$ cat src/rtl/cic_comb_chain.sv
// cic_comb_chain: cascade of registered comb stages (x[n] - x[n-M]) for time-multiplexed
// channels, with per-stage wrap or clamp and overflow reporting.
module cic_comb_chain #(
   parameter int WIDTH    = 16,
   parameter int N_DELAYS = 1,
   parameter int N_STAGES = 3,
   parameter int N_CH     = 1,
   parameter bit SATURATE = 1'b0,
   localparam int CW      = (N_CH > 1) ? $clog2(N_CH) : 1
) (
   input  logic             clk,
   input  logic             rstn,
   input  logic             in_valid,
   input  logic [WIDTH-1:0] in_data,
   input  logic [CW-1:0]    in_ch,
   input  logic             clr_sticky,
   output logic             out_valid,
   output logic [WIDTH-1:0] out_data,
   output logic [CW-1:0]    out_ch,
   output logic             overflow,
   output logic             ovf_sticky
);
   localparam logic [WIDTH-1:0] MAX_V = {1'b0, {(WIDTH-1){1'b1}}};
   localparam logic [WIDTH-1:0] MIN_V = {1'b1, {(WIDTH-1){1'b0}}};
   localparam int NV = 2 ** CW;
   // one bit per encodable channel index, set only for channels that exist
   localparam logic [NV-1:0] CH_OK = {NV{1'b1}} >> (NV - N_CH);

   logic ovf_sticky_q, ovf_sticky_d;

   for (genvar s = 0; s < N_STAGES; s++) begin : g_stage
      logic             iv, io, ovf, vld_q, vld_d, ovr_q, ovr_d;
      logic [WIDTH-1:0] ix, res, dat_q, dat_d;
      logic [CW-1:0]    ic, ch_q, ch_d;
      logic [WIDTH:0]   diff;
      logic [WIDTH-1:0] dly_q [N_CH][N_DELAYS];
      logic [WIDTH-1:0] dly_d [N_CH][N_DELAYS];
      if (s == 0) begin : g_src
         assign iv = in_valid & CH_OK[in_ch];
         assign ix = in_data;
         assign ic = in_ch;
         assign io = 1'b0;
      end else begin : g_src
         assign iv = g_stage[s-1].vld_q;
         assign ix = g_stage[s-1].dat_q;
         assign ic = g_stage[s-1].ch_q;
         assign io = g_stage[s-1].ovr_q;
      end
      always_comb begin
         diff  = {ix[WIDTH-1], ix} - {dly_q[ic][N_DELAYS-1][WIDTH-1], dly_q[ic][N_DELAYS-1]};
         ovf   = diff[WIDTH] ^ diff[WIDTH-1];
         res   = (ovf && SATURATE) ? (diff[WIDTH] ? MIN_V : MAX_V) : diff[WIDTH-1:0];
         dly_d = dly_q;
         if (iv) begin
            dly_d[ic][0] = ix;
            for (int j = 1; j < N_DELAYS; j++) dly_d[ic][j] = dly_q[ic][j-1];
         end
         vld_d = iv;
         ovr_d = iv & (io | ovf);
         dat_d = iv ? res : dat_q;
         ch_d  = iv ? ic : ch_q;
      end
      always_ff @(posedge clk or negedge rstn) begin
         if (!rstn) begin
            vld_q <= 1'b0;
            ovr_q <= 1'b0;
            dat_q <= '0;
            ch_q  <= '0;
            dly_q <= '{default: '0};
         end else begin
            vld_q <= vld_d;
            ovr_q <= ovr_d;
            dat_q <= dat_d;
            ch_q  <= ch_d;
            dly_q <= dly_d;
         end
      end
   end

   assign out_valid  = g_stage[N_STAGES-1].vld_q;
   assign out_data   = g_stage[N_STAGES-1].dat_q;
   assign out_ch     = g_stage[N_STAGES-1].ch_q;
   assign overflow   = g_stage[N_STAGES-1].ovr_q;
   assign ovf_sticky = ovf_sticky_q;

   // a new overflow wins over a coincident clear
   always_comb ovf_sticky_d = (out_valid & overflow) | (ovf_sticky_q & ~clr_sticky);

   always_ff @(posedge clk or negedge rstn) begin
      if (!rstn) ovf_sticky_q <= 1'b0;
      else       ovf_sticky_q <= ovf_sticky_d;
   end
endmodule

$ cat config.mk
export PLATFORM = asap7
export DESIGN_NAME = cic_comb_chain
export DESIGN_NICKNAME = d
export VERILOG_FILES = /design/src/rtl/cic_comb_chain.sv
export SDC_FILE = /design/constraint.sdc
export NUM_CORES = 1
export LEC_CHECK = 0
export ABC_CLOCK_PERIOD_IN_PS = 1260
export BUFFER_PORTS_ARGS = -buffer_cell BUFx2_ASAP7_75t_R
export CAP_MARGIN = 30
export CORE_ASPECT_RATIO = 1.1
export CORE_UTILIZATION = 35
export CORNER = TC
export DETAILED_ROUTE_END_ITERATION = 6
export HOLD_SLACK_MARGIN = 12.0
export MAX_ROUTING_LAYER = M5
export SETUP_SLACK_MARGIN = 15.0
export SLEW_MARGIN = 10
export SYNTH_ARGS = -nofsm -noshare
export SYNTH_HDL_FRONTEND = slang
export SYNTH_SLANG_ARGS = --single-unit
$ cat constraint.sdc
# times in ps, capacitances in fF
create_clock -name clk -period 1260 [get_ports clk]
set_clock_uncertainty 15 [all_clocks]
set_input_delay 252 -clock clk [delete_from_list [all_inputs] [get_ports clk]]
set_output_delay 252 -clock clk [all_outputs]
set_load 1 [all_outputs]
$ cat asap7_excerpts/config.mk
# Some lines of asap7/config.mk
# A value set with ?= is a default, which the design's own settings replace.
export DONT_USE_CELLS          = *x1p*_ASAP7* *xp*_ASAP7*
export DONT_USE_CELLS          += SDF* ICG*
export IO_PLACER_H             ?= M4
export IO_PLACER_V             ?= M5
export PLACE_DENSITY ?= 0.60
export MIN_ROUTING_LAYER       ?= M2
export MIN_CLK_ROUTING_LAYER   ?= M4
export MAX_ROUTING_LAYER       ?= M7
$ cat asap7_excerpts/tech.lef
# Some lines of asap7/lef/asap7_tech_1x_201209.lef
LAYER M2
  TYPE ROUTING ;
  DIRECTION HORIZONTAL ;
  WIDTH 0.018 ;
  PITCH 0.045 0.036 ;
END M2
LAYER M3
  TYPE ROUTING ;
  DIRECTION VERTICAL ;
  PITCH 0.036 ;
  WIDTH 0.018 ;
END M3
LAYER M4
  TYPE ROUTING ;
  DIRECTION HORIZONTAL ;
  PITCH 0.048 ;
  WIDTH 0.024 ;
END M4
LAYER M5
  TYPE ROUTING ;
  DIRECTION VERTICAL ;
  PITCH 0.048 ;
  WIDTH 0.024 ;
END M5
LAYER M6
  TYPE ROUTING ;
  DIRECTION HORIZONTAL ;
  PITCH 0.064 ;
  WIDTH 0.032 ;
END M6
LAYER M7
  TYPE ROUTING ;
  DIRECTION VERTICAL ;
  PITCH 0.064 ;
  WIDTH 0.032 ;
  TYPE ROUTING ;
  DIRECTION VERTICAL ;
END M7
# Some lines of asap7/lef/asap7sc7p5t_28_R_1x_220121a.lef
SITE asap7sc7p5t
  CLASS CORE ;
  SIZE 0.054 BY 0.270 ;
END asap7sc7p5t
$ cat asap7_excerpts/setRC.tcl
# Some lines of asap7/setRC.tcl
# kohm/um and fF/um, for estimates until the routed wires are extracted.
set_layer_rc -layer M2 -resistance 4.62311E-02 -capacitance 1.84542E-01
set_layer_rc -layer M3 -resistance 3.63251E-02 -capacitance 1.53955E-01
set_layer_rc -layer M4 -resistance 2.03083E-02 -capacitance 1.89434E-01
set_layer_rc -layer M5 -resistance 1.93005E-02 -capacitance 1.71593E-01
set_layer_rc -layer M6 -resistance 1.18619E-02 -capacitance 1.76146E-01
set_layer_rc -layer M7 -resistance 1.25311E-02 -capacitance 1.47030E-01
set_wire_rc -signal -resistance 3.23151E-02 -capacitance 1.73323E-01
set_wire_rc -clock -resistance 5.13971E-02 -capacitance 1.44549E-01
$ cat asap7_excerpts/cells.lib
/* Excerpt of the cell library that the flow read, with its values unchanged. Cells: for some kinds
   of gate, the type with the most instances after synthesis of run 1. Some cells of the worst setup
   path after layout of run 1 are included. Some of that path's arcs have their delay table, with
   only the index points near the path's slews and loads. Where several tables fit an arc's edges,
   the slowest sets its delay; tables that set no delay on this path are left out. All files have
   the units and conditions of the first. Other cells, attributes and tables are omitted. */
/* asap7/lib/NLDM/asap7sc7p5t_AO_RVT_TT_nldm_211120.lib.gz */
library (asap7sc7p5t_AO_RVT_TT_nldm_211120) {
  delay_model : table_lookup;
  capacitive_load_unit (1,ff);
  leakage_power_unit : "1pW";
  time_unit : "1ps";
  voltage_unit : "1V";
  nom_temperature : 25;
  nom_voltage : 0.7;
  operating_conditions (PVT_0P7V_25C) {
    process : 1;
    temperature : 25;
    voltage : 0.7;
  }
  lu_table_template (delay_template_7x7_x1) {
    variable_1 : input_net_transition;
    variable_2 : total_output_net_capacitance;
  }
  cell (AO21x1_ASAP7_75t_R) {
    area : 0.08748;
    leakage_power () {
      value : 121.333;
    }
    pin (Y) {
      direction : output;
      function : "(A1 * A2) + (B)";
    }
    pin (A1) {
      direction : input;
      capacitance : 0.556025;
    }
    pin (A2) {
      direction : input;
      capacitance : 0.57002;
    }
    pin (B) {
      direction : input;
      capacitance : 0.570737;
    }
  }
  cell (AO32x1_ASAP7_75t_R) {
    area : 0.11664;
    pin (Y) {
      direction : output;
      function : "(A1 * A2 * A3) + (B1 * B2)";
      timing () {
        related_pin : "A1";
        timing_sense : positive_unate;
        timing_type : combinational;
        when : "(A2 * A3 * B1 * !B2)";
        cell_fall (delay_template_7x7_x1) {
          index_1 ("10, 20");
          index_2 ("1.44, 2.88");
          values ( \
            "31.2992, 36.9718", \
            "33.7406, 39.4078" \
          );
        }
      }
    }
    pin (A1) {
      direction : input;
      capacitance : 0.502399;
    }
    pin (A2) {
      direction : input;
      capacitance : 0.416872;
    }
    pin (A3) {
      direction : input;
      capacitance : 0.465327;
    }
    pin (B1) {
      direction : input;
      capacitance : 0.443051;
    }
    pin (B2) {
      direction : input;
      capacitance : 0.401133;
    }
  }
}
/* asap7/lib/NLDM/asap7sc7p5t_INVBUF_RVT_TT_nldm_220122.lib.gz */
library (asap7sc7p5t_INVBUF_RVT_TT_nldm_211120) {
  lu_table_template (delay_template_7x7_x1) {
    variable_1 : input_net_transition;
    variable_2 : total_output_net_capacitance;
  }
  cell (BUFx2_ASAP7_75t_R) {
    area : 0.0729;
    pin (Y) {
      direction : output;
      function : "A";
      timing () {
        related_pin : "A";
        timing_sense : positive_unate;
        timing_type : combinational;
        cell_fall (delay_template_7x7_x1) {
          index_1 ("5, 10");
          index_2 ("1.44, 2.88");
          values ( \
            "18.469, 21.5177", \
            "20.1543, 23.2247" \
          );
        }
      }
    }
    pin (A) {
      direction : input;
      capacitance : 0.534279;
    }
  }
  cell (INVx1_ASAP7_75t_R) {
    area : 0.04374;
    leakage_power () {
      value : 51.1588;
    }
    pin (Y) {
      direction : output;
      function : "!A";
    }
    pin (A) {
      direction : input;
      capacitance : 0.619928;
    }
  }
}
/* asap7/lib/NLDM/asap7sc7p5t_OA_RVT_TT_nldm_211120.lib.gz */
library (asap7sc7p5t_OA_RVT_TT_nldm_211120) {
  lu_table_template (delay_template_7x7_x1) {
    variable_1 : input_net_transition;
    variable_2 : total_output_net_capacitance;
  }
  cell (OA211x2_ASAP7_75t_R) {
    area : 0.11664;
    pin (Y) {
      direction : output;
      function : "(A1 * B * C) + (A2 * B * C)";
      timing () {
        related_pin : "A2";
        timing_sense : positive_unate;
        timing_type : combinational;
        cell_fall (delay_template_7x7_x1) {
          index_1 ("20, 40, 80");
          index_2 ("1.44, 2.88, 5.76");
          values ( \
            "35.7935, 39.7477, 46.1009", \
            "42.454, 46.3592, 52.7151", \
            "53.2941, 57.3994, 63.9327" \
          );
        }
      }
    }
    pin (A1) {
      direction : input;
      capacitance : 0.488092;
    }
    pin (A2) {
      direction : input;
      capacitance : 0.516908;
    }
    pin (B) {
      direction : input;
      capacitance : 0.393812;
    }
    pin (C) {
      direction : input;
      capacitance : 0.404454;
    }
  }
}
/* asap7/lib/NLDM/asap7sc7p5t_SEQ_RVT_TT_nldm_220123.lib */
library (asap7sc7p5t_SEQ_RVT_TT_nldm_220123) {
  cell (DFFASRHQNx1_ASAP7_75t_R) {
    area : 0.37908;
    leakage_power () {
      value : 288.555;
    }
    pin (QN) {
      direction : output;
      function : "IQN";
    }
    pin (CLK) {
      direction : input;
      capacitance : 0.462899;
    }
    pin (D) {
      direction : input;
      capacitance : 0.561679;
    }
    pin (RESETN) {
      direction : input;
      capacitance : 0.73979;
    }
    pin (SETN) {
      direction : input;
      capacitance : 1.07945;
    }
    ff (IQN,IQNN) {
      clear : "!SETN";
      clocked_on : "CLK";
      next_state : "!D";
      preset : "!RESETN";
    }
  }
}
/* asap7/lib/NLDM/asap7sc7p5t_SIMPLE_RVT_TT_nldm_211120.lib.gz */
library (asap7sc7p5t_SIMPLE_RVT_TT_nldm_211120) {
  lu_table_template (delay_template_7x7_x1) {
    variable_1 : input_net_transition;
    variable_2 : total_output_net_capacitance;
  }
  cell (AND2x2_ASAP7_75t_R) {
    area : 0.08748;
    leakage_power () {
      value : 149.786;
    }
    pin (Y) {
      direction : output;
      function : "(A * B)";
    }
    pin (A) {
      direction : input;
      capacitance : 0.483326;
    }
    pin (B) {
      direction : input;
      capacitance : 0.526322;
    }
  }
  cell (AND3x1_ASAP7_75t_R) {
    area : 0.08748;
    pin (Y) {
      direction : output;
      function : "(A * B * C)";
      timing () {
        related_pin : "C";
        timing_sense : positive_unate;
        timing_type : combinational;
        cell_rise (delay_template_7x7_x1) {
          index_1 ("10, 20");
          index_2 ("0.72, 1.44");
          values ( \
            "24.2844, 28.0267", \
            "26.0358, 29.7683" \
          );
        }
      }
    }
    pin (A) {
      direction : input;
      capacitance : 0.589755;
    }
    pin (B) {
      direction : input;
      capacitance : 0.553015;
    }
    pin (C) {
      direction : input;
      capacitance : 0.55229;
    }
  }
  cell (MAJx2_ASAP7_75t_R) {
    area : 0.13122;
    pin (Y) {
      direction : output;
      function : "(A * B) + (A * C) + (B * C)";
      timing () {
        related_pin : "C";
        timing_sense : positive_unate;
        timing_type : combinational;
        when : "(!A * B)";
        cell_fall (delay_template_7x7_x1) {
          index_1 ("5, 10, 20, 40");
          index_2 ("1.44, 2.88");
          values ( \
            "27.1026, 30.654", \
            "28.7274, 32.2831", \
            "31.6061, 35.1627", \
            "36.8218, 40.3671" \
          );
        }
      }
    }
    pin (A) {
      direction : input;
      capacitance : 0.597618;
    }
    pin (B) {
      direction : input;
      capacitance : 1.12771;
    }
    pin (C) {
      direction : input;
      capacitance : 0.95901;
    }
  }
  cell (OR2x2_ASAP7_75t_R) {
    area : 0.08748;
    pin (Y) {
      direction : output;
      function : "(A) + (B)";
      timing () {
        related_pin : "B";
        timing_sense : positive_unate;
        timing_type : combinational;
        cell_fall (delay_template_7x7_x1) {
          index_1 ("10, 20");
          index_2 ("1.44, 2.88");
          values ( \
            "24.0987, 27.5225", \
            "27.3217, 30.7461" \
          );
        }
      }
    }
    pin (A) {
      direction : input;
      capacitance : 0.506717;
    }
    pin (B) {
      direction : input;
      capacitance : 0.520764;
    }
  }
  cell (XNOR2x2_ASAP7_75t_R) {
    area : 0.16038;
    pin (Y) {
      direction : output;
      function : "(A * B) + (!A * !B)";
      timing () {
        related_pin : "A";
        timing_sense : negative_unate;
        timing_type : combinational;
        when : "!B";
        cell_rise (delay_template_7x7_x1) {
          index_1 ("20, 40, 80, 160");
          index_2 ("1.44, 2.88");
          values ( \
            "32.8098, 36.1155", \
            "36.9053, 40.2208", \
            "42.6232, 45.9272", \
            "50.4936, 53.8069" \
          );
        }
      }
    }
    pin (A) {
      direction : input;
      capacitance : 0.972655;
    }
    pin (B) {
      direction : input;
      capacitance : 0.940348;
    }
  }
}
# [Word level (Yosys, flattened, before mapping)]
# Cells that the tools add are included.
[op_classes] n_mux=11 bitwise=13 addsub=3 mul=0 div_mod_pow=0 n_reduce_logical=3 n_lt_le_gt_ge=7 n_eq_ne=0 n_shift=0
[ops] cell="$mux W16" count=6
[ops] cell="$sub A16 B16 Y17" count=3
[ops] cell="$bwmux W16" count=3
[ops] cell="$and A1 B1 Y1" count=6
[ops] cell="$ge A1 B1 Y1 const B" count=3
[ops] cell="$logic_and A1 B1 Y1" count=3
[ops] cell="$lt A1 B1 Y1 const B" count=3
[ops] cell="$or A1 B1 Y1" count=3
[ops] cell="$xor A1 B1 Y1" count=3
[ops] cell="$lt A1 B2 Y1 const B" count=1
[ops] cell="$mux W1" count=2
[ops] cell="$not A1 Y1" count=1
[word_totals] reg_bits=106 input_bits=21 ram_bits=0 out_inout_bits=20 romBits=0 n_memories=0 latch_bits=0 elab_cells=53

# [Logic depth before layout (Yosys ltp)]
# Gate-level depths: netlist of run 1.
[depth] word_depth=6 depth_mapped=11 mapped_depth_nobuf=11

# [Least setup slack after synthesis of run 1]
# No wires, ideal clock.
[synth_path] path_kind="input to register" from="in in_data[0]" to="reg g_stage[0].ovr_q" cell_stages=11 n_path_buf=0 required_ps=1224.2 arrival_ps=622.3 slack_ps=601.9 setup_time_ps=20.8 path_cell_list="OR2x2 > AO221x2 > AO32x1 > OA211x2 > AO21x1 > AO32x1 > MAJx2 > MAJx2 > FAx1 > XNOR2x2 > AND3x1"
[synth_via] elab_chain_cells=3
[synth_rtl] element="start: declaration" line_no="14" source="input logic [WIDTH-1:0] in_data,"
[synth_rtl] element="$sub A16 B16 Y17" line_no="50" source="diff = {ix[WIDTH-1], ix} - {dly_q[ic][N_DELAYS-1][WIDTH-1], dly_q[ic][N_DELAYS-1]};"
[synth_rtl] element="$xor A1 B1 Y1" line_no="51" source="ovf = diff[WIDTH] ^ diff[WIDTH-1];"
[synth_rtl] element="$and A1 B1 Y1" line_no="59" source="ovr_d = iv & (io | ovf);"
[synth_rtl] element="via g_stage[0].ovr_d" line_no="32" source="logic iv, io, ovf, vld_q, vld_d, ovr_q, ovr_d;"
[synth_rtl] element="end signal: assignment" line_no="72" source="ovr_q <= ovr_d;"
[synth_rtl] element="end: declaration" line_no="32"
# The timed path passes the listed nets, and every way through them passes these cells.
# A chain may end at the register's enable or synchronous reset.

# [Worst setup path after layout of run 1]
# Same ends and word-level chain as after synthesis.

# [Cells and area after synthesis of run 1, for the excerpt's cell types]
[synth_cell_usage] lib_cell="DFFASRHQNx1" count=106 total_area_um2=40.182
[synth_cell_usage] lib_cell="AO21x1" count=93 total_area_um2=8.136
[synth_cell_usage] lib_cell="INVx1" count=78 total_area_um2=3.412
[synth_cell_usage] lib_cell="AND2x2" count=62 total_area_um2=5.424
[synth_cell_usage] lib_cell="XNOR2x2" count=52 total_area_um2=8.340
[synth_cell_usage] lib_cell="MAJx2" count=27 total_area_um2=3.543
[synth_cell_usage] lib_cell="BUFx2" count=21 total_area_um2=1.531
[synth_cell_usage] lib_cell="OA211x2" count=19 total_area_um2=2.216
[synth_cell_usage] lib_cell="AND3x1" count=18 total_area_um2=1.575
[synth_cell_usage] lib_cell="OR2x2" count=12 total_area_um2=1.050
[synth_cell_usage] lib_cell="AO32x1" count=5 total_area_um2=0.583
[synth_cell_usage] lib_cell="types not in the excerpt (21)" count=204 total_area_um2=23.955
[synth_cell_usage] lib_cell="total" count=697 total_area_um2=99.946

# [Worst setup path after layout of run 1, arc by arc]
# Loads are pin plus wire capacitance. Wire resistance can move a delay away from a plain table lookup.
[layout_launch] path_kind="input to register" port_arrival_ps=252.0
[layout_path_arcs] lib_cell="BUFx2" pins="A to Y" edges="fall to fall" input_wire_delay_ps=0.1 input_slew_ps=0.2 fanout=3 output_load_fF=2.23 arc_delay_ps=18.4 t_out_ps=270.5
[layout_path_arcs] lib_cell="OR2x2" pins="B to Y" edges="fall to fall" input_wire_delay_ps=0.2 input_slew_ps=12.5 fanout=2 output_load_fF=1.25 arc_delay_ps=24.4 t_out_ps=295.1
[layout_path_arcs] lib_cell="AO221x2" pins="C to Y" edges="fall to fall" input_wire_delay_ps=0.1 input_slew_ps=10.9 fanout=2 output_load_fF=1.28 arc_delay_ps=36.9 t_out_ps=332.1
[layout_path_arcs] lib_cell="AO32x1" pins="A1 to Y" edges="fall to fall" input_wire_delay_ps=0.2 input_slew_ps=13.8 fanout=3 output_load_fF=2.39 arc_delay_ps=35.8 t_out_ps=368.1
[layout_path_arcs] lib_cell="OA211x2" pins="A2 to Y" edges="fall to fall" input_wire_delay_ps=0.2 input_slew_ps=23.3 fanout=2 output_load_fF=1.54 arc_delay_ps=37.1 t_out_ps=405.4
[layout_path_arcs] lib_cell="AO21x1" pins="A1 to Y" edges="fall to fall" input_wire_delay_ps=0.2 input_slew_ps=15.8 fanout=2 output_load_fF=1.66 arc_delay_ps=26.8 t_out_ps=432.4
[layout_path_arcs] lib_cell="AO32x1" pins="A3 to Y" edges="fall to fall" input_wire_delay_ps=0.2 input_slew_ps=16.3 fanout=2 output_load_fF=2.19 arc_delay_ps=39.3 t_out_ps=471.9
[layout_path_arcs] lib_cell="MAJx2" pins="C to Y" edges="fall to fall" input_wire_delay_ps=0.3 input_slew_ps=22.1 fanout=1 output_load_fF=1.01 arc_delay_ps=31.1 t_out_ps=503.2
[layout_path_arcs] lib_cell="MAJx2" pins="C to Y" edges="fall to fall" input_wire_delay_ps=0.1 input_slew_ps=11.3 fanout=1 output_load_fF=1.59 arc_delay_ps=29.4 t_out_ps=532.7
[layout_path_arcs] lib_cell="FAx1" pins="CI to SN" edges="fall to fall" input_wire_delay_ps=0.1 input_slew_ps=13.3 fanout=2 output_load_fF=2.02 arc_delay_ps=63.6 t_out_ps=596.4
[layout_path_arcs] lib_cell="XNOR2x2" pins="A to Y" edges="fall to rise" input_wire_delay_ps=0.1 input_slew_ps=63.7 fanout=1 output_load_fF=0.65 arc_delay_ps=38.5 t_out_ps=635.0
[layout_path_arcs] lib_cell="AND3x1" pins="C to Y" edges="rise to rise" input_wire_delay_ps=0.1 input_slew_ps=10.2 fanout=1 output_load_fF=0.60 arc_delay_ps=23.7 t_out_ps=658.7
[layout_capture] arrival_ps=658.7 required_ps=1294.7 slack_ps=635.9

==> impl_summary.log, run 1 <==
[metrics] result of the run: complete, no violations
[metrics] RR Startpoint: g_stage[0].dly_q[3]$_DFFE_PN0P_
[metrics] global-route congestion overflow total: 0
[metrics] number of buffers created by CTS: 9
[metrics] fraction of power spent switching nets: 35.4%
[metrics] terminus of the critical flop-to-flop path: g_stage[0].ovr_q$_DFF_PN0_
[metrics] via count of the first global-routing pass: 5732
[metrics] pre-CTS WS: 561 ps
[metrics] end point of the most critical hold path: overflow$_DFF_PN0_
[metrics] number of instances resized during post-cts repair: 0
[metrics] synth warn: 1
[metrics] global-route wire length before repair: 2620 um
[metrics] fillcell total: 1445
[metrics] number of buffers between clock root and the deepest sink: 2
[metrics] Mapped Cells: 697
[metrics] Lkg Pwr: 70.9 nW
[metrics] Routed M3 length: 735 um
[metrics] power density cells: 4830 nW/um^2
[metrics] sequential cell fraction of total power: 31.1%
[metrics] Std-Cell Rows: 65
[metrics] root buffer cell: BUFx4_ASAP7_75t_R
[metrics] total inserted antenna cells: 0
[metrics] placement-stage cell area: 110 um^2
[metrics] CTS clock-pin slew for the worst setup and hold paths: 30 ps
[metrics] Die H: 19.7 um
[metrics] part of the total power dissipated in the clock network: 10.7%
[metrics] Post-CTS Setup Repair Bufs: 0
[metrics] sequence of cells on the critical path: BUFx2 -> OR2x2 -> AO221x2 -> AO32x1 -> OA211x2 -> AO21x1 -> AO32x1 -> MAJx2 -> MAJx2 -> FAx1 -> XNOR2x2 -> AND3x1
[metrics] Max stage delay on crit path: 64 ps
[metrics] area leader, netlist: DFFASRHQNx1_ASAP7_75t_R
[metrics] count of non-filler cells in the finished layout: 971
[metrics] M4 WL: 80 um
[metrics] total count of hold-check failures in the final report: 0
[metrics] Arr. time, crit path: 659 ps
[metrics] multi-input combinational cell area: 54.8 um^2
[metrics] minimum setup slack among reg-to-reg paths: 756 ps
[metrics] total core area: 281 um^2
[metrics] family with the most delay on the worst path: compound AO/OA/AOI/OAI gates
[metrics] number of setup violations in the final report: 0
[metrics] number of violations of the max-capacitance limit: 0
[metrics] post-synthesis sequential element count: 106
[metrics] count of routing violations after the opening detailed-route iteration: 149
[metrics] number of buffers and inverters on the critical path: 1
[metrics] ranking of synthesized cells by area: DFFASRHQNx1_ASAP7_75t_R 40%, XNOR2x2_ASAP7_75t_R 8.3%, AO21x1_ASAP7_75t_R 8.1%
[metrics] smallest setup slack after layout: 636 ps
[metrics] number of sinks handled by clock tree synthesis: 106
[metrics] nature of the critical path endpoint: flop
[metrics] slowest stage cell, crit path: FAx1_ASAP7_75t_R
[metrics] power dissipated by switching net loads: 0.192 mW
[metrics] vias after detailed routing: 6056
[metrics] Hold Buf Count CTS: 0
[metrics] remaining routing DRC violations: 0
[metrics] critical setup path kind: in -> reg
[metrics] proportion of power drawn by combinational gates: 58.2%
[metrics] Sequential cell area: 40.2 um^2
[metrics] first-pass detailed-route iteration total: 4
[metrics] combined global-route utilization of all metal layers: 7.08%
[metrics] number of cells after detailed placement: 953
[metrics] Starting Density: 35.5%
[metrics] Clk Latency, worst-skew pair: 68 ps
[metrics] highest metal layer used by the detailed router: M5
[metrics] H-tree depth: 3
[metrics] Seq/Total Area, Yosys: 40.2%
[metrics] final instance area: 112 um^2
[metrics] largest vdd supply drop: 1840 uV
[metrics] maximum number of pins on one net before global-route repair: 67
[metrics] layout overhead on the synthesized area: 12.5%
[metrics] mapped cell area: 99.9 um^2
[metrics] Netlist cell types: 32
[metrics] horizontal extent of the die: 18.1 um
[metrics] Avg Cell Area, Syn: 0.143 um^2
[metrics] internal power: 0.350 mW
[metrics] beginning of the worst hold path: g_stage[1].ovr_q$_DFF_PN0_
[metrics] Final nets: 861
[metrics] total negative slack for setup checks: 0 ps
[metrics] Final Hold Slack: 35.9 ps
[metrics] share of the clock period used by the worst path: 49.5%
[metrics] Max-slew headroom: 27.3%
[metrics] Total Die Area: 357 um^2
[metrics] GPL Wtd Cong: 0.585
[metrics] worst endpoint required time: 1295 ps
[metrics] I/O pin count: 41
[metrics] highest net fanout along the worst path: 3
[metrics] residual antenna-violating net count after detailed routing: 0
[metrics] Fmax achieved: 1600 MHz
[metrics] sum of routed wire length over all layers: 1530 um
[metrics] worst reg-to-reg path cell count: 11
[metrics] final period demand of the worst path: 624 ps
[metrics] WL/cell: 1.57 um
[metrics] RSZ-0062 raised after global routing: no
[metrics] number of buffer cells added on primary ports: 40
[metrics] proportion of netlist area held by the largest area contributor: 40.2%
[metrics] fraction of final layout cells with drive strength greater than 1: 38.3%
[metrics] number of max-slew violations in the final report: 0
[metrics] M2 Routed Length: 693 um
[metrics] slew at the pin closest to its max-slew limit: 232 ps
[metrics] clock tree from TritonCTS: built
[metrics] Hold Crit Class: reg -> reg
[metrics] worst hold path cell count: 1
[metrics] critical path launch point type: input port
[metrics] Post-DP HPWL: 1130 um
[metrics] average via count per standard cell: 6.24
-- power by group through the flow --
| stage | clock (mW) | combinational [mW] | sequential, mW |
|---|---|---|---|
| 2_1_floorplan | 0 | 0.288 | 0.168 |
| 3_3_place_gp | 0 | 0.316 | 0.172 |
| 3_5_place_dp | 0 | 0.317 | 0.172 |
| 4_1_cts | 0.0595 | 0.318 | 0.169 |
| 5_1_grt | 0.0621 | 0.334 | 0.172 |
| 6_report | 0.0579 | 0.316 | 0.169 |
-- registers in the layout (all words and copies together) (netlist names) --
name,count
g_stage.ch_q,2
g_stage.dat_q,32
g_stage.dly_q,48
g_stage.ovr_q,2
g_stage.vld_q,2
out_ch,1
out_data,16
out_valid,1
overflow,1
ovf_sticky,1
-- stage by stage --
stage          util [%]  power [mW]
6_report           39.9       0.543
3_3_place_gp       39.0       0.488
4_1_cts            39.7       0.547
5_1_grt            39.9       0.567
2_1_floorplan         -       0.455
3_5_place_dp       39.0       0.490
-- synth_stat cells --
library cell	n
FAx1_ASAP7_75t_R	4
XNOR2x1_ASAP7_75t_R	1
INVx1_ASAP7_75t_R	78
AOI211x1_ASAP7_75t_R	3
NOR2x1_ASAP7_75t_R	20
TIEHIx1_ASAP7_75t_R	1
XOR2x2_ASAP7_75t_R	28
XNOR2x2_ASAP7_75t_R	52
AO211x2_ASAP7_75t_R	3
NAND2x1_ASAP7_75t_R	44
AO221x2_ASAP7_75t_R	1
OR3x1_ASAP7_75t_R	6
AND3x1_ASAP7_75t_R	18
OA21x2_ASAP7_75t_R	54
BUFx2_ASAP7_75t_R	21
MAJx2_ASAP7_75t_R	27
AO31x2_ASAP7_75t_R	3
NAND3x1_ASAP7_75t_R	1
AND5x1_ASAP7_75t_R	1
AO32x1_ASAP7_75t_R	5
AND2x2_ASAP7_75t_R	62
OAI21x1_ASAP7_75t_R	4
AOI22x1_ASAP7_75t_R	1
DFFASRHQNx1_ASAP7_75t_R	106
OR2x2_ASAP7_75t_R	12
AO221x1_ASAP7_75t_R	6
AO222x2_ASAP7_75t_R	1
AO21x1_ASAP7_75t_R	93
OA211x2_ASAP7_75t_R	19
AOI21x1_ASAP7_75t_R	10
OAI22x1_ASAP7_75t_R	2
AO22x1_ASAP7_75t_R	10
-- metal layers --
metal | vias up | GRT usage [%]
M7 | - | -
M4 | 12 | 1.62
M2 | 3400 | 13.4
M6 | 0 | -
M3 | 149 | 10.7
M1 | 2495 | -
M5 | 0 | 0.883
-- worst max path at each step --
stage          slack [ps]                    endpoint       start  cells past startpoint
3_5_place_dp          561  g_stage[0].ovr_q$_DFF_PN0_  in_data[0]                     12
2_1_floorplan         602  g_stage[0].ovr_q$_DFF_PN0_  in_data[0]                     11
3_3_place_gp          563  g_stage[0].ovr_q$_DFF_PN0_  in_data[0]                     12
4_1_cts               635  g_stage[0].ovr_q$_DFF_PN0_  in_data[0]                     12
5_1_grt               625  g_stage[0].ovr_q$_DFF_PN0_  in_data[0]                     12
6_report              636  g_stage[0].ovr_q$_DFF_PN0_  in_data[0]                     12
-- layout make-up --
cell class,instances,area share [%]
clock inverters,3,0.207
repair buffers,44,3.33
well taps,130,3.37
clock buffers,13,1.47
tie cells,106,4.12
flip-flops and latches,106,35.7
multi-input cells,491,48.7
inverters,78,3.03
-- kinds of logic (layout without fill, tap and decap cells) --
logic type / after synthesis / count (layout) / synth area share [%]
compound gates: 215 / 215 / 23.0
simple gates: 164 / 164 / 14.5
flops: 106 / 106 / 40.2
buf+inv: 99 / 138 / 4.95
xor+xnor: 81 / 81 / 13.0
fa+ha+maj: 31 / 31 / 4.36
other cells: 1 / 106 / 0.0438
-- placed cells by master (no fill, tap or decap), types with 2 or more instances in the layout --
cell type                count
DFFASRHQNx1_ASAP7_75t_R    106
TIEHIx1_ASAP7_75t_R        106
AO21x1_ASAP7_75t_R          93
INVx1_ASAP7_75t_R           78
AND2x2_ASAP7_75t_R          62
OA21x2_ASAP7_75t_R          54
XNOR2x2_ASAP7_75t_R         52
NAND2x1_ASAP7_75t_R         44
BUFx2_ASAP7_75t_R           39
XOR2x2_ASAP7_75t_R          28
MAJx2_ASAP7_75t_R           27
NOR2x1_ASAP7_75t_R          20
OA211x2_ASAP7_75t_R         19
AND3x1_ASAP7_75t_R          18
OR2x2_ASAP7_75t_R           12
AO22x1_ASAP7_75t_R          10
AOI21x1_ASAP7_75t_R         10
BUFx4_ASAP7_75t_R            9
AO221x1_ASAP7_75t_R          6
OR3x1_ASAP7_75t_R            6
AO32x1_ASAP7_75t_R           5
OAI21x1_ASAP7_75t_R          4
FAx1_ASAP7_75t_R             4
AO211x2_ASAP7_75t_R          3
AOI211x1_ASAP7_75t_R         3
AO31x2_ASAP7_75t_R           3
BUFx8_ASAP7_75t_R            3
BUFx3_ASAP7_75t_R            3
OAI22x1_ASAP7_75t_R          2
INVx3_ASAP7_75t_R            2
BUFx16f_ASAP7_75t_R          2
No activity file was read; power rests on OpenSTA's default activity.
==> run 2, diff against run 1 <==
--- a/config.mk
+++ b/config.mk
@@ -5,7 +5,7 @@
 export SDC_FILE = /design/constraint.sdc
 export NUM_CORES = 1
 export LEC_CHECK = 0
-export ABC_CLOCK_PERIOD_IN_PS = 1260
+export ABC_CLOCK_PERIOD_IN_PS = 578
 export BUFFER_PORTS_ARGS = -buffer_cell BUFx2_ASAP7_75t_R
 export CAP_MARGIN = 30
 export CORE_ASPECT_RATIO = 1.1
==> constraint.sdc (replaced) <==
# times in ps, capacitances in fF
create_clock -name clk -period 578 [get_ports clk]
set_clock_uncertainty 15 [all_clocks]
set_input_delay 115.6 -clock clk [delete_from_list [all_inputs] [get_ports clk]]
set_output_delay 115.6 -clock clk [all_outputs]
set_load 1 [all_outputs]
==> run 2 against run 1 <==
Core utilization decreased by 0.23 points; sequential share of layout area increased by 0.20 points; sequential power increased by 120%; register-to-register slack got worse by 680 ps; critical path type is now reg -> reg; critical endpoint unchanged; highest routed layer unchanged.
==> impl_summary.log, run 2 (synthesis gave the netlist of run 1 again) <==
[metrics] remaining routing DRC violations: 0 (unchanged)
[metrics] top register by number of flip-flops: g_stage.dly_q
[metrics] global-route congestion overflow total: 0 (unchanged)
[metrics] number of sinks handled by clock tree synthesis: 106 (unchanged)
[metrics] Lkg Pwr: 69.9 nW (-1.5%)
[metrics] clock tree from TritonCTS: built
[metrics] fraction of final layout cells with drive strength greater than 1: 38.4% (+0.073 points)
[metrics] critical path launch point type: flop
[metrics] Final Hold Slack: 35.1 ps (-0.781 ps)
[metrics] Post-DP HPWL: 1130 um (+0.43%)
[metrics] most used cells in the layout excluding fill and tap cells: 106 x DFFASRHQNx1_ASAP7_75t_R, 106 x TIEHIx1_ASAP7_75t_R, 93 x AO21x1_ASAP7_75t_R
[metrics] WL/cell: 1.55 um (-1.7%)
[metrics] Fmax achieved: 1980 MHz
[metrics] via count of the first global-routing pass: 5666 (-1.2%)
[metrics] nature of the critical path endpoint: flop
[metrics] total core area: 281 um^2 (unchanged)
[metrics] number of max-slew violations in the final report: 0 (unchanged)
[metrics] number of buffer cells added on primary ports: 40 (unchanged)
[metrics] H-tree depth: 3 (unchanged)
[metrics] total design power: 1.16 mW (+110%)
[metrics] placement-stage cell area: 110 um^2 (+0.37%)
[metrics] number of flip-flops in the largest register: 48 (unchanged)
[metrics] Arr. time, crit path: 541 ps (-118 ps)
[metrics] Die H: 19.7 um (unchanged)
[metrics] number of violations of the max-capacitance limit: 0 (unchanged)
[metrics] fillcell total: 1473 (+1.9%)
[metrics] worst endpoint required time: 612 ps (-682 ps)
[metrics] final core area utilization: 39.7% (-0.23 points)
[metrics] critical setup path kind: reg -> reg
[metrics] worst reg-to-reg path cell count: 11 (unchanged)
[metrics] number of instances resized during post-cts repair: 0 (unchanged)
[metrics] combined global-route utilization of all metal layers: 6.97% (-0.11 points)
[metrics] final period demand of the worst path: 506 ps
[metrics] number of buffers created by CTS: 9 (unchanged)
[metrics] residual antenna-violating net count after detailed routing: 0 (unchanged)
[metrics] slew at the pin closest to its max-slew limit: 220 ps (-12.9 ps)
[metrics] maximum number of pins on one net before global-route repair: 55 (-18%)
[metrics] share of the clock period used by the worst path: 87.6%
[metrics] Final nets: 863 (+0.23%)
[metrics] largest vdd supply drop: 3620 uV (+97%)
[metrics] Starting Density: 35.5% (unchanged)
[metrics] global-route wire length before repair: 2590 um (-1.2%)
[metrics] GPL Wtd Cong: 0.580 (-0.92%)
[metrics] CTS clock-pin slew for the worst setup and hold paths: 30 ps (about the same)
[metrics] worst hold path cell count: 1 (unchanged)
[metrics] Hold Buf Count CTS: 0 (unchanged)
[metrics] highest net fanout along the worst path: 6 (+3)
[metrics] final instance area: 112 um^2 (-0.57%)
[metrics] count of routing violations after the opening detailed-route iteration: 94 (-37%)
[metrics] Max-slew headroom: 31.4% (+4.0 points)
[metrics] RSZ-0062 raised after global routing: no
[metrics] total inserted antenna cells: 0 (unchanged)
[metrics] sum of routed wire length over all layers: 1500 um (-1.6%)
[metrics] vias after detailed routing: 6003 (-0.88%)
[metrics] first-pass detailed-route iteration total: 3 (-1)
[metrics] number of buffers between clock root and the deepest sink: 2 (unchanged)
[metrics] Std-Cell Rows: 65 (unchanged)
[metrics] power density cells: 10400 nW/um^2 (+120%)
[metrics] Clk Latency, worst-skew pair: 67 ps (about the same)
[metrics] number of setup violations in the final report: 0 (unchanged)
[metrics] total negative slack for setup checks: 0 ps (unchanged)
[metrics] layout overhead on the synthesized area: 11.8%
[metrics] total count of hold-check failures in the final report: 0 (unchanged)
[metrics] result of the run: complete, no violations
[metrics] Total Die Area: 357 um^2 (unchanged)
[metrics] Post-CTS Setup Repair Bufs: 0 (unchanged)
[metrics] average via count per standard cell: 6.18 (-0.98%)
[metrics] I/O pin count: 41 (unchanged)
[metrics] Hold Crit Class: reg -> reg
[metrics] horizontal extent of the die: 18.1 um (unchanged)
[metrics] root buffer cell: BUFx4_ASAP7_75t_R
## run 2: cell types whose count changed in the layout (fill, tap and decap cells not counted), sizes merged
cell  change
INV       -1
BUF       +2
## run 2: final cells by class
cell class | count | area, um^2 | share of cell area, %
Tap cell | 130 | 3.79 | 3.39
Sequential cell | 106 | 40.2 | 35.9
Inverter | 78 | 3.41 | 3.05
Timing Repair Buffer | 46 | 3.51 | 3.14
Multi-Input combinational cell | 491 | 54.8 | 49.0
Tie cell | 106 | 4.64 | 4.15
Clock inverter | 2 | 0.160 | 0.143
Clock buffer | 13 | 1.31 | 1.17
## run 2: per-stage QoR
step | setup slack, ps | std cells
floorplan | 56.3 | 802
global placement | 17.4 | 957
detailed placement | 15.8 | 957
CTS | 70.3 | 972
global route | 53.8 | 972
finish | 71.7 | 972
## run 2: final timing paths
check	from	endpoint	slack, ps
worst max-delay path	g_stage[0].dly_q[3]$_DFFE_PN0P_	g_stage[0].ovr_q$_DFF_PN0_	72
worst min-delay path	g_stage[1].ovr_q$_DFF_PN0_	overflow$_DFF_PN0_	35
worst max register to register	g_stage[0].dly_q[3]$_DFFE_PN0P_	g_stage[0].ovr_q$_DFF_PN0_	72
worst min register to register	g_stage[1].ovr_q$_DFF_PN0_	overflow$_DFF_PN0_	35
max in group asynchronous	rstn	g_stage[0].dly_q[10]$_DFFE_PN0P_	380
min in group asynchronous	rstn	out_data[1]$_DFFE_PN0P_	48
## run 2: layer usage
metal  routed length, um  global-route usage (%)
M2                   684                    13.1
M3                   723                    10.5
M4                    70                    1.32
M5                    25                    1.25
M6                     0                       -
M7                     0                       -
## run 2: worst max-delay path, cell delays in order, from the launching register on
cell                     delay, ps
DFFASRHQNx1_ASAP7_75t_R         82
XOR2x2_ASAP7_75t_R              40
AND2x2_ASAP7_75t_R              21
AO32x1_ASAP7_75t_R              38
OA211x2_ASAP7_75t_R             38
AO21x1_ASAP7_75t_R              27
AO32x1_ASAP7_75t_R              40
MAJx2_ASAP7_75t_R               31
MAJx2_ASAP7_75t_R               29
FAx1_ASAP7_75t_R                63
XNOR2x2_ASAP7_75t_R             38
AND3x1_ASAP7_75t_R              24
## run 2: report_power, final
part	leakage, nW	internal (mW)	total, mW	switching [mW]
combinational	49.3	0.410	0.687	0.277
clock	1.70	0.0406	0.109	0.0682
sequential	18.8	0.298	0.368	0.0703
total	69.9	0.749	1.16	0.415
==> run 3, diff against run 2 <==
--- a/config.mk
+++ b/config.mk
@@ -5,7 +5,7 @@
 export SDC_FILE = /design/constraint.sdc
 export NUM_CORES = 1
 export LEC_CHECK = 0
-export ABC_CLOCK_PERIOD_IN_PS = 578
+export ABC_CLOCK_PERIOD_IN_PS = 480
 export BUFFER_PORTS_ARGS = -buffer_cell BUFx2_ASAP7_75t_R
 export CAP_MARGIN = 30
 export CORE_ASPECT_RATIO = 1.1
==> constraint.sdc (replaced) <==
# times in ps, capacitances in fF
create_clock -name clk -period 480 [get_ports clk]
set_clock_uncertainty 15 [all_clocks]
set_input_delay 96 -clock clk [delete_from_list [all_inputs] [get_ports clk]]
set_output_delay 96 -clock clk [all_outputs]
set_load 1 [all_outputs]
==> run 3 against run 2 <==
Combinational power is 23% higher; first-iteration DRC count grew 32%; critical path depth is 1 higher; register-to-register slack got worse by 63 ps.
==> impl_summary.log, run 3 (synthesis gave the netlist of run 1 again) <==
[metrics] total design power: 1.43 mW (+23%)
[metrics] sum of routed wire length over all layers: 1540 um (+2.3%)
[metrics] total count of hold-check failures in the final report: 0 (unchanged)
[metrics] most used cells in the layout excluding fill and tap cells: 106 x DFFASRHQNx1_ASAP7_75t_R, 106 x TIEHIx1_ASAP7_75t_R, 93 x AO21x1_ASAP7_75t_R
[metrics] share of the clock period used by the worst path: 98.3% (+11 points)
[metrics] part of the total power dissipated in the clock network: 10.3% (+1.0 points)
[metrics] highest net fanout along the worst path: 2 (-4)
[metrics] first-pass detailed-route iteration total: 4 (+1)
[metrics] proportion of power drawn by combinational gates: 58.9% (about the same)
[metrics] number of buffers created by CTS: 9 (unchanged)
[metrics] largest vdd supply drop: 4450 uV (+23%)
[metrics] number of instances resized during post-cts repair: 0 (unchanged)
[metrics] horizontal extent of the die: 18.1 um (unchanged)
[metrics] Lkg Pwr: 73.5 nW (+5.2%)
[metrics] Max-slew headroom: 31.4% (about the same)
[metrics] Sequential cell area: 40.2 um^2 (unchanged)
[metrics] Routed M3 length: 749 um (+3.6%)
[metrics] Final Hold Slack: 26.4 ps (-8.76 ps)
[metrics] maximum number of pins on one net before global-route repair: 43 (-22%)
[metrics] I/O pin count: 41 (unchanged)
[metrics] fraction of power spent switching nets: 35.3% (-0.34 points)
[metrics] highest metal layer used by the detailed router: M5
[metrics] number of violations of the max-capacitance limit: 0 (unchanged)
[metrics] vias after detailed routing: 6116 (+1.9%)
[metrics] top register by number of flip-flops: g_stage.dly_q
[metrics] sequential cell fraction of total power: 30.8% (-0.8 points)
[metrics] layout overhead on the synthesized area: 14.7%
[metrics] number of max-slew violations in the final report: 0 (unchanged)
[metrics] via count of the first global-routing pass: 5942 (+4.9%)
[metrics] Total Die Area: 357 um^2 (unchanged)
[metrics] number of sinks handled by clock tree synthesis: 106 (unchanged)
[metrics] root buffer cell: BUFx4_ASAP7_75t_R
[metrics] WL/cell: 1.54 um (-0.70%)
[metrics] global-route congestion overflow total: 0 (unchanged)
[metrics] H-tree depth: 3 (unchanged)
[metrics] RSZ-0062 raised after global routing: yes
[metrics] combined global-route utilization of all metal layers: 7.22% (+0.25 points)
[metrics] critical path launch point type: flop
[metrics] number of buffer cells added on primary ports: 40 (unchanged)
[metrics] nature of the critical path endpoint: flop
[metrics] final core area utilization: 40.7% (+1.0 points)
[metrics] Hold Crit Class: in -> async
[metrics] count of routing violations after the opening detailed-route iteration: 124 (+32%)
[metrics] fillcell total: 1452 (-1.4%)
[metrics] number of setup violations in the final report: 0 (unchanged)
[metrics] CTS clock-pin slew for the worst setup and hold paths: 30 ps (about the same)
[metrics] number of flip-flops in the largest register: 48 (unchanged)
[metrics] Clk Latency, worst-skew pair: 68 ps (about the same)
[metrics] Post-DP HPWL: 1160 um (+2.5%)
[metrics] final period demand of the worst path: 472 ps (-34.6 ps)
[metrics] critical setup path kind: reg -> reg
[metrics] Die H: 19.7 um (unchanged)
[metrics] total core area: 281 um^2 (unchanged)
[metrics] slew at the pin closest to its max-slew limit: 220 ps (+0.0763 ps)
[metrics] power dissipated by switching net loads: 0.504 mW (+22%)
[metrics] Arr. time, crit path: 508 ps (-33 ps)
[metrics] number of buffers between clock root and the deepest sink: 2 (unchanged)
[metrics] internal power: 0.924 mW (+23%)
[metrics] multi-input combinational cell area: 54.8 um^2 (unchanged)
[metrics] M2 Routed Length: 686 um (+0.29%)
[metrics] M4 WL: 78 um (+11%)
[metrics] global-route wire length before repair: 2700 um (+4.2%)
[metrics] Starting Density: 35.5% (unchanged)
[metrics] worst endpoint required time: 516 ps (-97 ps)
[metrics] Std-Cell Rows: 65 (unchanged)
[metrics] GPL Wtd Cong: 0.582 (+0.31%)
[metrics] total inserted antenna cells: 0 (unchanged)
[metrics] power density cells: 12500 nW/um^2 (+20%)
[metrics] final instance area: 115 um^2 (+2.5%)
[metrics] clock tree from TritonCTS: built
[metrics] fraction of final layout cells with drive strength greater than 1: 40.4% (+2.1 points)
[metrics] result of the run: complete, no violations
[metrics] Post-CTS Setup Repair Bufs: 0 (unchanged)
[metrics] placement-stage cell area: 113 um^2 (+2.2%)
[metrics] residual antenna-violating net count after detailed routing: 0 (unchanged)
[metrics] Final nets: 891 (+3.2%)
[metrics] remaining routing DRC violations: 0 (unchanged)
[metrics] average via count per standard cell: 6.11 (-1.1%)
[metrics] Fmax achieved: 2120 MHz (+7.3%)
[metrics] minimum setup slack among reg-to-reg paths: 8 ps (-63 ps)
-- run 3: cell types whose count changed in the layout (fill, tap and decap cells not counted) --
| cell | previous run | this run |
|---|---|---|
| BUFx3_ASAP7_75t_R | 6 | 32 |
| BUFx6f_ASAP7_75t_R | 1 | 2 |
| BUFx2_ASAP7_75t_R | 42 | 41 |
| BUFx10_ASAP7_75t_R | 0 | 1 |
| INVx4_ASAP7_75t_R | 1 | 2 |
| BUFx8_ASAP7_75t_R | 1 | 2 |
-- run 3: metrics by stage --
step	worst slack (ps)	cells	TNS, ps
6_report	8.26	1001	0
3_3_place_gp	-42.3	984	-84.1
4_1_cts	5.33	1000	0
2_1_floorplan	-21.7	802	-25.9
5_1_grt	-7.36	1001	-13.2
3_5_place_dp	-44.9	984	-89.3
-- run 3: critical path: stages (launching register included) --
cell and delay, ps:
DFFASRHQNx1_ASAP7_75t_R 64, OR2x2_ASAP7_75t_R 29, AO221x2_ASAP7_75t_R 37, AO32x1_ASAP7_75t_R 33
OA211x2_ASAP7_75t_R 35, AO21x1_ASAP7_75t_R 24, AO32x1_ASAP7_75t_R 37, MAJx2_ASAP7_75t_R 30
MAJx2_ASAP7_75t_R 29, FAx1_ASAP7_75t_R 56, BUFx3_ASAP7_75t_R 30, NAND2x1_ASAP7_75t_R 11
OA21x2_ASAP7_75t_R 23
-- run 3: timing repair --
item / CTS / global route
pin swaps: 3 / 0
endpoints found under the setup margin: 2 / 2
hold endpoints to repair: 0 / 1
hold buffers: 0 / 1
-- run 3: final cells by class --
cell class / count / area share (%)
multi-input cells: 491 / 47.8
flip-flops and latches: 106 / 35.1
repair buffers: 74 / 5.24
tie cells: 106 / 4.05
well taps: 130 / 3.31
inverters: 78 / 2.98
clock buffers: 13 / 1.35
clock inverters: 3 / 0.216
-- run 3: metal layers --
metal  vias to the layer above  GRT usage, %
M6                           0             -
M1                        2555             -
M4                          20          1.41
M2                        3388          13.3
M7                           -             -
M3                         153          11.1
M5                           0          1.26
-- run 3: worst paths after layout --
check | start | endpoint | cells past startpoint
max | g_stage[0].dly_q[0]$_DFFE_PN0P_ | g_stage[0].dat_q[15]$_DFFE_PN0P_ | 12
min in group clk | clr_sticky | ovf_sticky$_DFF_PN0_ | 3
min reg2reg | g_stage[1].ovr_q$_DFF_PN0_ | overflow$_DFF_PN0_ | 1
min | rstn | out_data[2]$_DFFE_PN0P_ | 1
max in group asynchronous | rstn | g_stage[0].dly_q[12]$_DFFE_PN0P_ | 2
max reg2reg | g_stage[0].dly_q[0]$_DFFE_PN0P_ | g_stage[0].dat_q[15]$_DFFE_PN0P_ | 12
-- run 3: power by group through the flow --
stage	Sequential [mW]	Clock [mW]	Combinational, mW
2_1_floorplan	0.440	0	0.755
3_3_place_gp	0.448	0	0.845
3_5_place_dp	0.449	0	0.848
4_1_cts	0.441	0.152	0.850
5_1_grt	0.448	0.158	0.889
6_report	0.440	0.147	0.842
